[config.mk]
export PLATFORM = ihp-sg13g2
export DESIGN_NAME = res_station_pq_flat
export DESIGN_NICKNAME = d
export VERILOG_FILES = /design/src/rtl/rs_pkg.sv /design/src/rtl/res_station_pq_if.sv /design/src/rtl/rs_oldest_pick.sv /design/src/rtl/res_station_pq.sv /design/src/flat_wrapper.sv
export SDC_FILE = /design/constraint.sdc
export NUM_CORES = 2
export LEC_CHECK = 0
export BUFFER_PORTS_ARGS = -buffer_cell sg13g2_buf_2
export CORE_MARGIN = 18
export CORE_UTILIZATION = 44
export CTS_BUF_LIST = sg13g2_buf_8
export DETAILED_ROUTE_END_ITERATION = 8
export GPL_TIMING_DRIVEN = 0
export PLACE_DENSITY_LB_ADDON = 0.25
export SYNTH_ARGS = -nofsm -noshare
export SYNTH_HDL_FRONTEND = slang
export SYNTH_SLANG_ARGS = --single-unit
[constraint.sdc]
create_clock -name clk -period 2.91 [get_ports clk]
set_clock_uncertainty 0.2 [all_clocks]
set_input_delay 0.7275 -clock clk [delete_from_list [all_inputs] [get_ports clk]]
set_output_delay 0.7275 -clock clk [all_outputs]
set_load 0.03 [all_outputs]
[src/rtl/rs_pkg.sv]
// Shared definitions for the reservation stations: unit-code tag bases,
// FU opcodes and the default-width entry layout.
package rs_pkg;

    localparam int RS_DATA_W = 32;
    localparam int RS_TAG_W  = 8;
    localparam int RS_OP_W   = 3;

    // Tag space is split by producing unit; VALUE marks "no producer".
    localparam logic [7:0] UNIT_SW    = 8'h00;
    localparam logic [7:0] UNIT_ADD   = 8'h20;
    localparam logic [7:0] UNIT_MUL   = 8'h40;
    localparam logic [7:0] UNIT_VALUE = 8'h7F;
    localparam logic [7:0] UNIT_LW    = 8'h80;

    typedef enum logic [RS_OP_W-1:0] {
        FU_LW  = 3'd0,
        FU_SW  = 3'd1,
        FU_ADD = 3'd2,
        FU_SUB = 3'd3,
        FU_MUL = 3'd4
    } fu_op_e;

    // One station slot at the default widths.
    typedef struct packed {
        logic [RS_OP_W-1:0]   op;
        logic [RS_TAG_W-1:0]  dst_tag;
        logic                 s1_rdy;
        logic [RS_TAG_W-1:0]  s1_tag;
        logic [RS_DATA_W-1:0] s1_val;
        logic                 s2_rdy;
        logic [RS_TAG_W-1:0]  s2_tag;
        logic [RS_DATA_W-1:0] s2_val;
    } rs_entry_t;

endpackage

[src/rtl/res_station_pq_if.sv]
// Dispatch, CDB and issue signals of one reservation station.
interface res_station_pq_if #(
    parameter int ENTRIES = 8,
    parameter int DATA_W  = 32,
    parameter int TAG_W   = 8,
    parameter int OP_W    = 3,
    parameter int CNT_W   = $clog2(ENTRIES + 1)
);
    logic              flush;
    logic              disp_valid;
    logic              disp_ready;
    logic [OP_W-1:0]   disp_op;
    logic [TAG_W-1:0]  disp_dst_tag;
    logic              disp_s1_rdy;
    logic [TAG_W-1:0]  disp_s1_tag;
    logic [DATA_W-1:0] disp_s1_val;
    logic              disp_s2_rdy;
    logic [TAG_W-1:0]  disp_s2_tag;
    logic [DATA_W-1:0] disp_s2_val;
    logic              cdb_valid;
    logic [TAG_W-1:0]  cdb_tag;
    logic [DATA_W-1:0] cdb_val;
    logic              iss_valid;
    logic              iss_ready;
    logic [OP_W-1:0]   iss_op;
    logic [TAG_W-1:0]  iss_dst_tag;
    logic [DATA_W-1:0] iss_a;
    logic [DATA_W-1:0] iss_b;
    logic [CNT_W-1:0]  count;

    // Dispatch/CDB/FU side.
    modport master (
        output flush, disp_valid, disp_op, disp_dst_tag,
               disp_s1_rdy, disp_s1_tag, disp_s1_val,
               disp_s2_rdy, disp_s2_tag, disp_s2_val,
               cdb_valid, cdb_tag, cdb_val, iss_ready,
        input  disp_ready, iss_valid, iss_op, iss_dst_tag, iss_a, iss_b, count
    );

    // Station side.
    modport slave (
        input  flush, disp_valid, disp_op, disp_dst_tag,
               disp_s1_rdy, disp_s1_tag, disp_s1_val,
               disp_s2_rdy, disp_s2_tag, disp_s2_val,
               cdb_valid, cdb_tag, cdb_val, iss_ready,
        output disp_ready, iss_valid, iss_op, iss_dst_tag, iss_a, iss_b, count
    );
endinterface

[src/rtl/rs_oldest_pick.sv]
// Find-first-set from bit 0: index 0 is the oldest slot of the station.
module rs_oldest_pick #(
    parameter int N  = 8,
    parameter int IW = $clog2(N)
) (
    input  logic [N-1:0]  vec,
    output logic          found,
    output logic [IW-1:0] idx
);
    // Scan downward so the lowest set bit is the last one written.
    always_comb begin
        found = 1'b0;
        idx   = '0;
        for (int i = N - 1; i >= 0; i--) begin
            if (vec[i]) begin
                found = 1'b1;
                idx   = IW'(i);
            end
        end
    end
endmodule

[src/rtl/res_station_pq.sv]
// Collapsing-queue reservation station: captures operands from the CDB and
// offers the oldest fully-ready entry to its functional unit.
module res_station_pq
    import rs_pkg::*;
#(
    parameter int ENTRIES = 8,
    parameter int DATA_W  = RS_DATA_W,
    parameter int TAG_W   = RS_TAG_W,
    parameter int OP_W    = RS_OP_W,
    parameter int CNT_W   = $clog2(ENTRIES + 1)
) (
    input  logic           clk,
    input  logic           rst_n,
    res_station_pq_if.slave bus
);
    localparam int IDX_W = $clog2(ENTRIES);

    // Same layout as rs_entry_t, sized by this instance's parameters.
    typedef struct packed {
        logic [OP_W-1:0]   op;
        logic [TAG_W-1:0]  dst_tag;
        logic              s1_rdy;
        logic [TAG_W-1:0]  s1_tag;
        logic [DATA_W-1:0] s1_val;
        logic              s2_rdy;
        logic [TAG_W-1:0]  s2_tag;
        logic [DATA_W-1:0] s2_val;
    } entry_t;

    entry_t             q     [ENTRIES];
    entry_t             q_up  [ENTRIES];
    entry_t             q_nxt [ENTRIES];
    entry_t             disp_ent;
    logic [CNT_W-1:0]   cnt;
    logic [CNT_W-1:0]   wr_idx;
    logic               lock_vld;
    logic [IDX_W-1:0]   lock_idx;
    logic [ENTRIES-1:0] elig;
    logic               pick_found;
    logic [IDX_W-1:0]   pick_idx;
    logic [IDX_W-1:0]   sel_idx;
    logic               iss_valid;
    logic               iss_fire;
    logic               disp_ready;
    logic               disp_fire;

    // A waiting source whose tag is on the CDB takes the broadcast value.
    function automatic entry_t capture(entry_t e, logic v, logic [TAG_W-1:0] t,
                                       logic [DATA_W-1:0] d);
        entry_t r;
        r = e;
        if (v && !e.s1_rdy && e.s1_tag == t) begin
            r.s1_rdy = 1'b1;
            r.s1_val = d;
        end
        if (v && !e.s2_rdy && e.s2_tag == t) begin
            r.s2_rdy = 1'b1;
            r.s2_val = d;
        end
        return r;
    endfunction

    for (genvar i = 0; i < ENTRIES; i++) begin : g_elig
        assign elig[i] = (CNT_W'(i) < cnt) && q[i].s1_rdy && q[i].s2_rdy;
    end

    rs_oldest_pick #(.N(ENTRIES), .IW(IDX_W)) u_pick (
        .vec   (elig),
        .found (pick_found),
        .idx   (pick_idx)
    );

    // A stalled offer keeps its slot even if an older entry becomes ready.
    assign sel_idx    = lock_vld ? lock_idx : pick_idx;
    assign iss_valid  = lock_vld | pick_found;
    assign iss_fire   = iss_valid && bus.iss_ready;
    assign disp_ready = cnt < CNT_W'(ENTRIES);
    assign disp_fire  = bus.disp_valid && disp_ready;
    assign wr_idx     = cnt - CNT_W'(iss_fire);

    assign bus.disp_ready = disp_ready;
    assign bus.iss_valid  = iss_valid;
    assign bus.count      = cnt;

    // Offered entry straight from its registers; zero when nothing is offered.
    always_comb begin
        bus.iss_op      = '0;
        bus.iss_dst_tag = '0;
        bus.iss_a       = '0;
        bus.iss_b       = '0;
        if (iss_valid) begin
            bus.iss_op      = q[sel_idx].op;
            bus.iss_dst_tag = q[sel_idx].dst_tag;
            bus.iss_a       = q[sel_idx].s1_val;
            bus.iss_b       = q[sel_idx].s2_val;
        end
    end

    // Incoming entry, with same-cycle CDB bypass on its waiting sources.
    always_comb begin
        disp_ent.op      = bus.disp_op;
        disp_ent.dst_tag = bus.disp_dst_tag;
        disp_ent.s1_rdy  = bus.disp_s1_rdy;
        disp_ent.s1_tag  = bus.disp_s1_tag;
        disp_ent.s1_val  = bus.disp_s1_val;
        disp_ent.s2_rdy  = bus.disp_s2_rdy;
        disp_ent.s2_tag  = bus.disp_s2_tag;
        disp_ent.s2_val  = bus.disp_s2_val;
        disp_ent = capture(disp_ent, bus.cdb_valid, bus.cdb_tag, bus.cdb_val);
    end

    // Neighbour above each slot, used when the queue collapses.
    always_comb begin
        for (int i = 0; i < ENTRIES - 1; i++) q_up[i] = q[i + 1];
        q_up[ENTRIES-1] = q[ENTRIES-1];
    end

    // Collapse above the issued slot, capture CDB into the new position,
    // then place any dispatch at the top of the surviving entries.
    always_comb begin
        for (int i = 0; i < ENTRIES; i++) begin
            q_nxt[i] = q[i];
            if (iss_fire && IDX_W'(i) >= sel_idx) q_nxt[i] = q_up[i];
            q_nxt[i] = capture(q_nxt[i], bus.cdb_valid, bus.cdb_tag, bus.cdb_val);
            if (disp_fire && wr_idx == CNT_W'(i)) q_nxt[i] = disp_ent;
        end
    end

    // Slot storage, occupancy and offer lock; flush clears like reset.
    always_ff @(posedge clk or negedge rst_n) begin
        if (!rst_n) begin
            for (int i = 0; i < ENTRIES; i++) q[i] <= '0;
            cnt      <= '0;
            lock_vld <= 1'b0;
            lock_idx <= '0;
        end else if (bus.flush) begin
            for (int i = 0; i < ENTRIES; i++) q[i] <= '0;
            cnt      <= '0;
            lock_vld <= 1'b0;
            lock_idx <= '0;
        end else begin
            for (int i = 0; i < ENTRIES; i++) q[i] <= q_nxt[i];
            cnt      <= cnt + CNT_W'(disp_fire) - CNT_W'(iss_fire);
            lock_vld <= iss_valid && !bus.iss_ready;
            lock_idx <= sel_idx;
        end
    end
endmodule

[src/flat_wrapper.sv]
// flat-port wrapper written by rule: the top's interface ports become plain ports
module res_station_pq_flat import rs_pkg::*;
#(
    parameter int ENTRIES = 8,
    parameter int DATA_W  = RS_DATA_W,
    parameter int TAG_W   = RS_TAG_W,
    parameter int OP_W    = RS_OP_W,
    parameter int CNT_W   = $clog2(ENTRIES + 1)
)
  (clk, rst_n, bus_flush, bus_disp_valid, bus_disp_op, bus_disp_dst_tag, bus_disp_s1_rdy, bus_disp_s1_tag, bus_disp_s1_val, bus_disp_s2_rdy, bus_disp_s2_tag, bus_disp_s2_val, bus_cdb_valid, bus_cdb_tag, bus_cdb_val, bus_iss_ready, bus_disp_ready, bus_iss_valid, bus_iss_op, bus_iss_dst_tag, bus_iss_a, bus_iss_b, bus_count);
  res_station_pq_if #(.ENTRIES(ENTRIES), .DATA_W(DATA_W), .TAG_W(TAG_W), .OP_W(OP_W), .CNT_W(CNT_W)) bus_i ();
  input  logic clk;
  input  logic rst_n;
  input wire logic [$bits(bus_i.flush)-1:0] bus_flush;
  input wire logic [$bits(bus_i.disp_valid)-1:0] bus_disp_valid;
  input wire logic [$bits(bus_i.disp_op)-1:0] bus_disp_op;
  input wire logic [$bits(bus_i.disp_dst_tag)-1:0] bus_disp_dst_tag;
  input wire logic [$bits(bus_i.disp_s1_rdy)-1:0] bus_disp_s1_rdy;
  input wire logic [$bits(bus_i.disp_s1_tag)-1:0] bus_disp_s1_tag;
  input wire logic [$bits(bus_i.disp_s1_val)-1:0] bus_disp_s1_val;
  input wire logic [$bits(bus_i.disp_s2_rdy)-1:0] bus_disp_s2_rdy;
  input wire logic [$bits(bus_i.disp_s2_tag)-1:0] bus_disp_s2_tag;
  input wire logic [$bits(bus_i.disp_s2_val)-1:0] bus_disp_s2_val;
  input wire logic [$bits(bus_i.cdb_valid)-1:0] bus_cdb_valid;
  input wire logic [$bits(bus_i.cdb_tag)-1:0] bus_cdb_tag;
  input wire logic [$bits(bus_i.cdb_val)-1:0] bus_cdb_val;
  input wire logic [$bits(bus_i.iss_ready)-1:0] bus_iss_ready;
  output wire logic [$bits(bus_i.disp_ready)-1:0] bus_disp_ready;
  output wire logic [$bits(bus_i.iss_valid)-1:0] bus_iss_valid;
  output wire logic [$bits(bus_i.iss_op)-1:0] bus_iss_op;
  output wire logic [$bits(bus_i.iss_dst_tag)-1:0] bus_iss_dst_tag;
  output wire logic [$bits(bus_i.iss_a)-1:0] bus_iss_a;
  output wire logic [$bits(bus_i.iss_b)-1:0] bus_iss_b;
  output wire logic [$bits(bus_i.count)-1:0] bus_count;
  assign bus_i.flush = bus_flush;
  assign bus_i.disp_valid = bus_disp_valid;
  assign bus_i.disp_op = bus_disp_op;
  assign bus_i.disp_dst_tag = bus_disp_dst_tag;
  assign bus_i.disp_s1_rdy = bus_disp_s1_rdy;
  assign bus_i.disp_s1_tag = bus_disp_s1_tag;
  assign bus_i.disp_s1_val = bus_disp_s1_val;
  assign bus_i.disp_s2_rdy = bus_disp_s2_rdy;
  assign bus_i.disp_s2_tag = bus_disp_s2_tag;
  assign bus_i.disp_s2_val = bus_disp_s2_val;
  assign bus_i.cdb_valid = bus_cdb_valid;
  assign bus_i.cdb_tag = bus_cdb_tag;
  assign bus_i.cdb_val = bus_cdb_val;
  assign bus_i.iss_ready = bus_iss_ready;
  assign bus_disp_ready = bus_i.disp_ready;
  assign bus_iss_valid = bus_i.iss_valid;
  assign bus_iss_op = bus_i.iss_op;
  assign bus_iss_dst_tag = bus_i.iss_dst_tag;
  assign bus_iss_a = bus_i.iss_a;
  assign bus_iss_b = bus_i.iss_b;
  assign bus_count = bus_i.count;
  res_station_pq #(.ENTRIES(ENTRIES), .DATA_W(DATA_W), .TAG_W(TAG_W), .OP_W(OP_W), .CNT_W(CNT_W)) u_core (.clk(clk), .rst_n(rst_n), .bus(bus_i));
endmodule
* Word level (Yosys, flattened, before mapping)
Cells that the tools add are included.
** Storage, ports and cells
- Flip-flop bits (word level) :: 752
- Bits of input ports :: 139
- Logic and storage cells :: 307
** Cells by class
- $add $sub $neg :: 3
- $lt $le $gt $ge :: 17
- Equality and inequality tests :: 25
- Muxes and demuxes :: 79
- Bitwise gates (word level) :: 2
- Reduce and logical (&&, ||, !) cells :: 114
** Operator list (count)
- $mux 93 :: 17
- $mux 744 :: 1
- $mux 32 :: 20
- $bmux 93 s3 :: 1
- $eq 8x8->1 :: 18
- $logic_and 1x1->1 :: 70
- $reduce_bool 4->1 :: 14
- $mux 3 :: 11
- $mux 1 :: 27
- $reduce_bool 3->1 :: 9
- $logic_not 1->1 :: 19
- $eq 4x3->1 const B :: 4
- $lt 3x4->1 const A :: 4
- $ge 3x3->1 const A :: 3
- $eq 4x2->1 const B :: 2
- $lt 1x4->1 const A :: 2
- $lt 2x4->1 const A :: 2
- $mux 8 :: 1
- $sub 4x1->4 :: 2
- $ge 1x3->1 const A :: 2
- $ge 2x3->1 const A :: 2
- $add 4x1->4 :: 1
- $eq 4x1->1 const B :: 1
- $ge 4x4->1 const B :: 1
- 6 further kinds :: 6

* Depth between registers and ports, before layout
- Word-level depth :: 21
- Gate-level depth with buffers :: 21

* Modules after synthesis
A second synthesis with hierarchy kept.
** Unflattened totals
- Cell total of the unflattened synthesis :: 6343
- Area total of the unflattened synthesis :: 98163.7 um^2
** Modules (own cells, without submodules)
- res_station_pq :: instances 1, cells each 6327, area an instance 98009.5 um^2, sequential area each 36839.6 um^2
- rs_oldest_pick :: instances 1, cells each 16, area an instance 154.2 um^2, sequential area each 0.0 um^2

* Worst setup path after synthesis
OpenSTA, ideal clock, no wires.
- Path kind :: reg2out
- Start :: reg u_core.cnt[3], in the netlist u_core.bus.count[3]
- End :: out bus_iss_b[14]
- Arrival time :: 2.115 ns
- Data required time :: 1.982 ns
- Setup slack :: -0.133 ns
- Cell stages (with the launch flop) :: 15
- Cells stage by stage :: dfrbpq_1 buf_8 or2_2 buf_8 nand3_1 and4_1 buf_4 buf_16 a22oi_1 buf_4 buf_2 buf_1 mux4_1 nand2_1 a21oi_1
** On the way
- Cells in the longest elaborated chain, start to end :: 17
- Elaborated cells between the ends (all ways) :: 47
- Those cells by class :: order compare: 8; mux: 21; bitwise: 2; reduce/logical: 16
** RTL lines
- start, declared :: line res_station_pq.sv:34 : logic [CNT_W-1:0] cnt;
- start signal, assigned :: line res_station_pq.sv:143 : cnt <= cnt + CNT_W'(disp_fire) - CNT_W'(iss_fire);
- $lt 3x4->1 :: line res_station_pq.sv:64 : assign elig[i] = (CNT_W'(i) < cnt) && q[i].s1_rdy && q[i].s2_rdy;
- $logic_and 1x1->1 (2 in series) :: line res_station_pq.sv:64
- $mux 3 (8 in series) :: line rs_oldest_pick.sv:15 : if (vec[i]) begin
- $mux 3 :: line res_station_pq.sv:74 : assign sel_idx = lock_vld ? lock_idx : pick_idx;
- $not 3->4 (not written as such) :: line res_station_pq.sv:95 : bus.iss_b = q[sel_idx].s2_val;
- $bmux 93 s3 :: line res_station_pq.sv:95
- $mux 93 (2 in series)
- $mux 32 (*) :: line res_station_pq.sv:91 : if (iss_valid) begin
- end, declared :: line flat_wrapper.sv:33 : output wire logic [$bits(bus_i.iss_b)-1:0] bus_iss_b;
Every way passes the cells marked *; elsewhere a longest branch is shown, timed or not. The select of a mux whose other input is x is not followed.

* Worst setup path after layout
- Start :: reg u_core.q[40] (netlist name)
- End :: out bus_iss_b[0]
** On the way
- Cells in the longest elaborated chain, start to end :: 15
- Elaborated cells between the ends (all ways) :: 24
- Those cells by class :: mux: 21; bitwise: 2; reduce/logical: 1
** RTL lines (line)
- $logic_and 1x1->1 (*) :: res_station_pq.sv:64
- $mux 3 (8 in series) :: rs_oldest_pick.sv:15
- $mux 3 :: res_station_pq.sv:74
- $not 3->4 (not written as such) :: res_station_pq.sv:95
- $bmux 93 s3 :: res_station_pq.sv:95
- $mux 93 (2 in series)
- $mux 32 (*) :: res_station_pq.sv:91
Marked as above.

==> metrics.txt <==
status complete, but fails checks; failing checks max-fanout violations, negative setup slack; DR WL/cell 57.5 microns; final antenna-violating net count 0; clock root buffer buf_8; Yosys cell types 39; Critical Path Sink Type output pin; Ports 220; sequential fraction of the synthesis area 38.4%; RePlAce Congestion between 0.5 and 0.6; Power Total 23600 uW; filler instances 12200; Die Height 503 microns; top cells by area, synth dfrbpq_1 (38%), mux2_1 (8.5%), o21ai_1 (6.3%); row cnt between 100 and 150; R2R cell count 25; worst-skew pair later-pin latency 0.44 ns; Max Slew Vio Count 0; drt drc 0; Max VDD drop 7.60 mV; Port Buffers 149; GRT Util Overall 21.2%; n_taps 0; max-fanout violation count 1; pwr/cell area 208 nW/um^2; fin util a little over half; grt total ovfl 0; RSZ-0062 raised after global routing yes; share of cells above drive strength 1 15.4%; final hold vios 0; Max-slew headroom 78.0%; crit share post-route 122%; FF+latch area 36900 sq um; DR iter-0 viols 8452; Req. time, crit path 1.98 ns; CP max FO 8; MaxCap Viol Count 0; most common cell after layout, fill and taps aside buf_1; Multi-input gate area 51500 sq um; critical path arrival 2.62 ns; syn nets 6476; Setup Viol. Count Final about 760; CTS Buffer Depth 3; Avg Synthesized Cell Area 15.1 sq um; CTS tree done; initial antenna violation count 7; final net count 7640; critical path startpoint category register; Area growth syn-to-layout 18.5%; Design Area, Final 114000 sq um; H-tree depth 4; Num CTS Buffers 112; via count 61600; synthesized area approximately 96000 sq um; FF-to-FF setup slack -0.60 ns; Fmax 0.282 GHz; most frequent cells in the layout buf_1 (1045), dfrbpq_1 (746), nand2_1 (735); Placed Area slightly above 100000 sq um; Synth warnings 1; min Tclk post-route 3.55 ns; die footprint 253000 sq um; via density per instance 8.20; worst min path class reg -> reg; clock sink count roughly 750; Synth area leader dfrbpq_1; final worst setup slack -0.642 ns; first-pass GRT wire length 569000 microns; crit path kind reg -> out; Die X-Extent 503 microns; core box area 217000 sq um; worst hold stages 2; P_leak 7.20 uW; largest net degree at the start of global routing 17; clock slew at reported path FFs 0.04 ns; effective utilization at floorplan 44.2%; Seq cells post-synth about 750; final wirelength 431000 microns; Post-Synthesis Cells between 6000 and 7000; Yosys top cell area share around 38%; HPWL after DPL 347000 microns; number of global-route vias before repair ~56000; pre-CTS setup slack -2.76 ns; drt first pass iters 6; Tightest Pin Transition 0.553 ns
## cell usage after synthesis (all sizes together)
master	n
a21oi	665
nand3	99
nand3b	8
or3	21
nand4	97
xnor2	75
and3	62
nand2	821
or2	26
a21o	102
mux2	450
inv	98
buf	785
nand2b	10
and4	13
o21ai	665
nor4	62
xor2	29
or4	3
a221oi	47
and2	113
dfrbpq	752
nor2	700
a22oi	213
mux4	140
nor3	275
nor2b	6
## metrics by stage
step                hold WS (ns)  instances  setup TNS [ns]
detailed placement        0.0873       7247         -982.41
global route               0.108       7508         -298.77
finish                     0.102       7508         -254.73
global placement          0.0826       6486        -6480.33
CTS                       0.0968       7442         -224.37
floorplan                 0.0623       6337           -4.39
## kinds of logic (layout without fill, tap and decap cells)
family                 Yosys count  in the layout  share of synthesized area, %
AND/OR/NAND/NOR               2316           2316                          19.9
AO/OA/AOI/OAI                 1692           1692                          17.2
buffers and inverters          883           2051                          8.85
flip-flops                     752            752                          38.4
multiplexers                   590            590                          14.1
XOR/XNOR                       104            104                          1.57
other                            0              3                             0
## registers in the layout (all words and copies together) (netlist names)
register,flops
u_core.lock_idx,3
u_core.bus.count,4
u_core.q,744
u_core.lock_vld,1
## per-layer routing
metal   track usage [%]  vias up  wire length [microns]  share of wire [%]
Metal4             8.55      861                  77700                 18
Metal1                -    25300                      -                  -
Metal2             42.1    29300                 154000                 36
Metal3             33.6     6163                 185000                 43
Metal5             1.90        -                  14300                3.3
## cell type report
class,count,share of cell area [%]
Clock buffer,114,2.36
Multi-Input combinational cell,4702,45.3
Timing Repair Buffer,1061,11.4
Antenna cell,3,0.0144
Sequential cell,752,32.4
Clock inverter,4,0.0207
Buffer,774,7.98
Inverter,98,0.471
## repair_timing
item / CTS / global route
resized for setup: 916 / 232
hold buffers: 0 / 0
pin swaps: 102 / 91
setup buffers: 83 / 71
setup endpoints to repair: 816 / 789
## final timing paths
path	startpoint	end
setup / recovery	u_core.q[40]	bus_iss_b[0]
hold / removal	u_core.q[240]	u_core.q[240]
setup reg to reg	u_core.bus.count[1]	u_core.q[660]
hold reg to reg	u_core.q[240]	u_core.q[240]
max in group asynchronous	rst_n	u_core.q[553]
min in group asynchronous	rst_n	u_core.q[723]
## worst max-delay path: stages (launching register included)
cell      delay [ns]
dfrbpq_1        0.29
and2_1          0.13
o21ai_1         0.09
a221oi_1        0.25
buf_1           0.13
nor2_1          0.04
nor2b_1         0.09
buf_4           0.14
buf_8           0.11
buf_1           0.19
buf_8           0.17
mux4_1          0.11
nand2_1         0.07
a21oi_2         0.22
buf_8           0.15
## power breakdown
group          switching, uW  internal [uW]
clock                   3040           2890
combinational           2130           1020
sequential               164          14400
(Power assumes the default switching activity.)
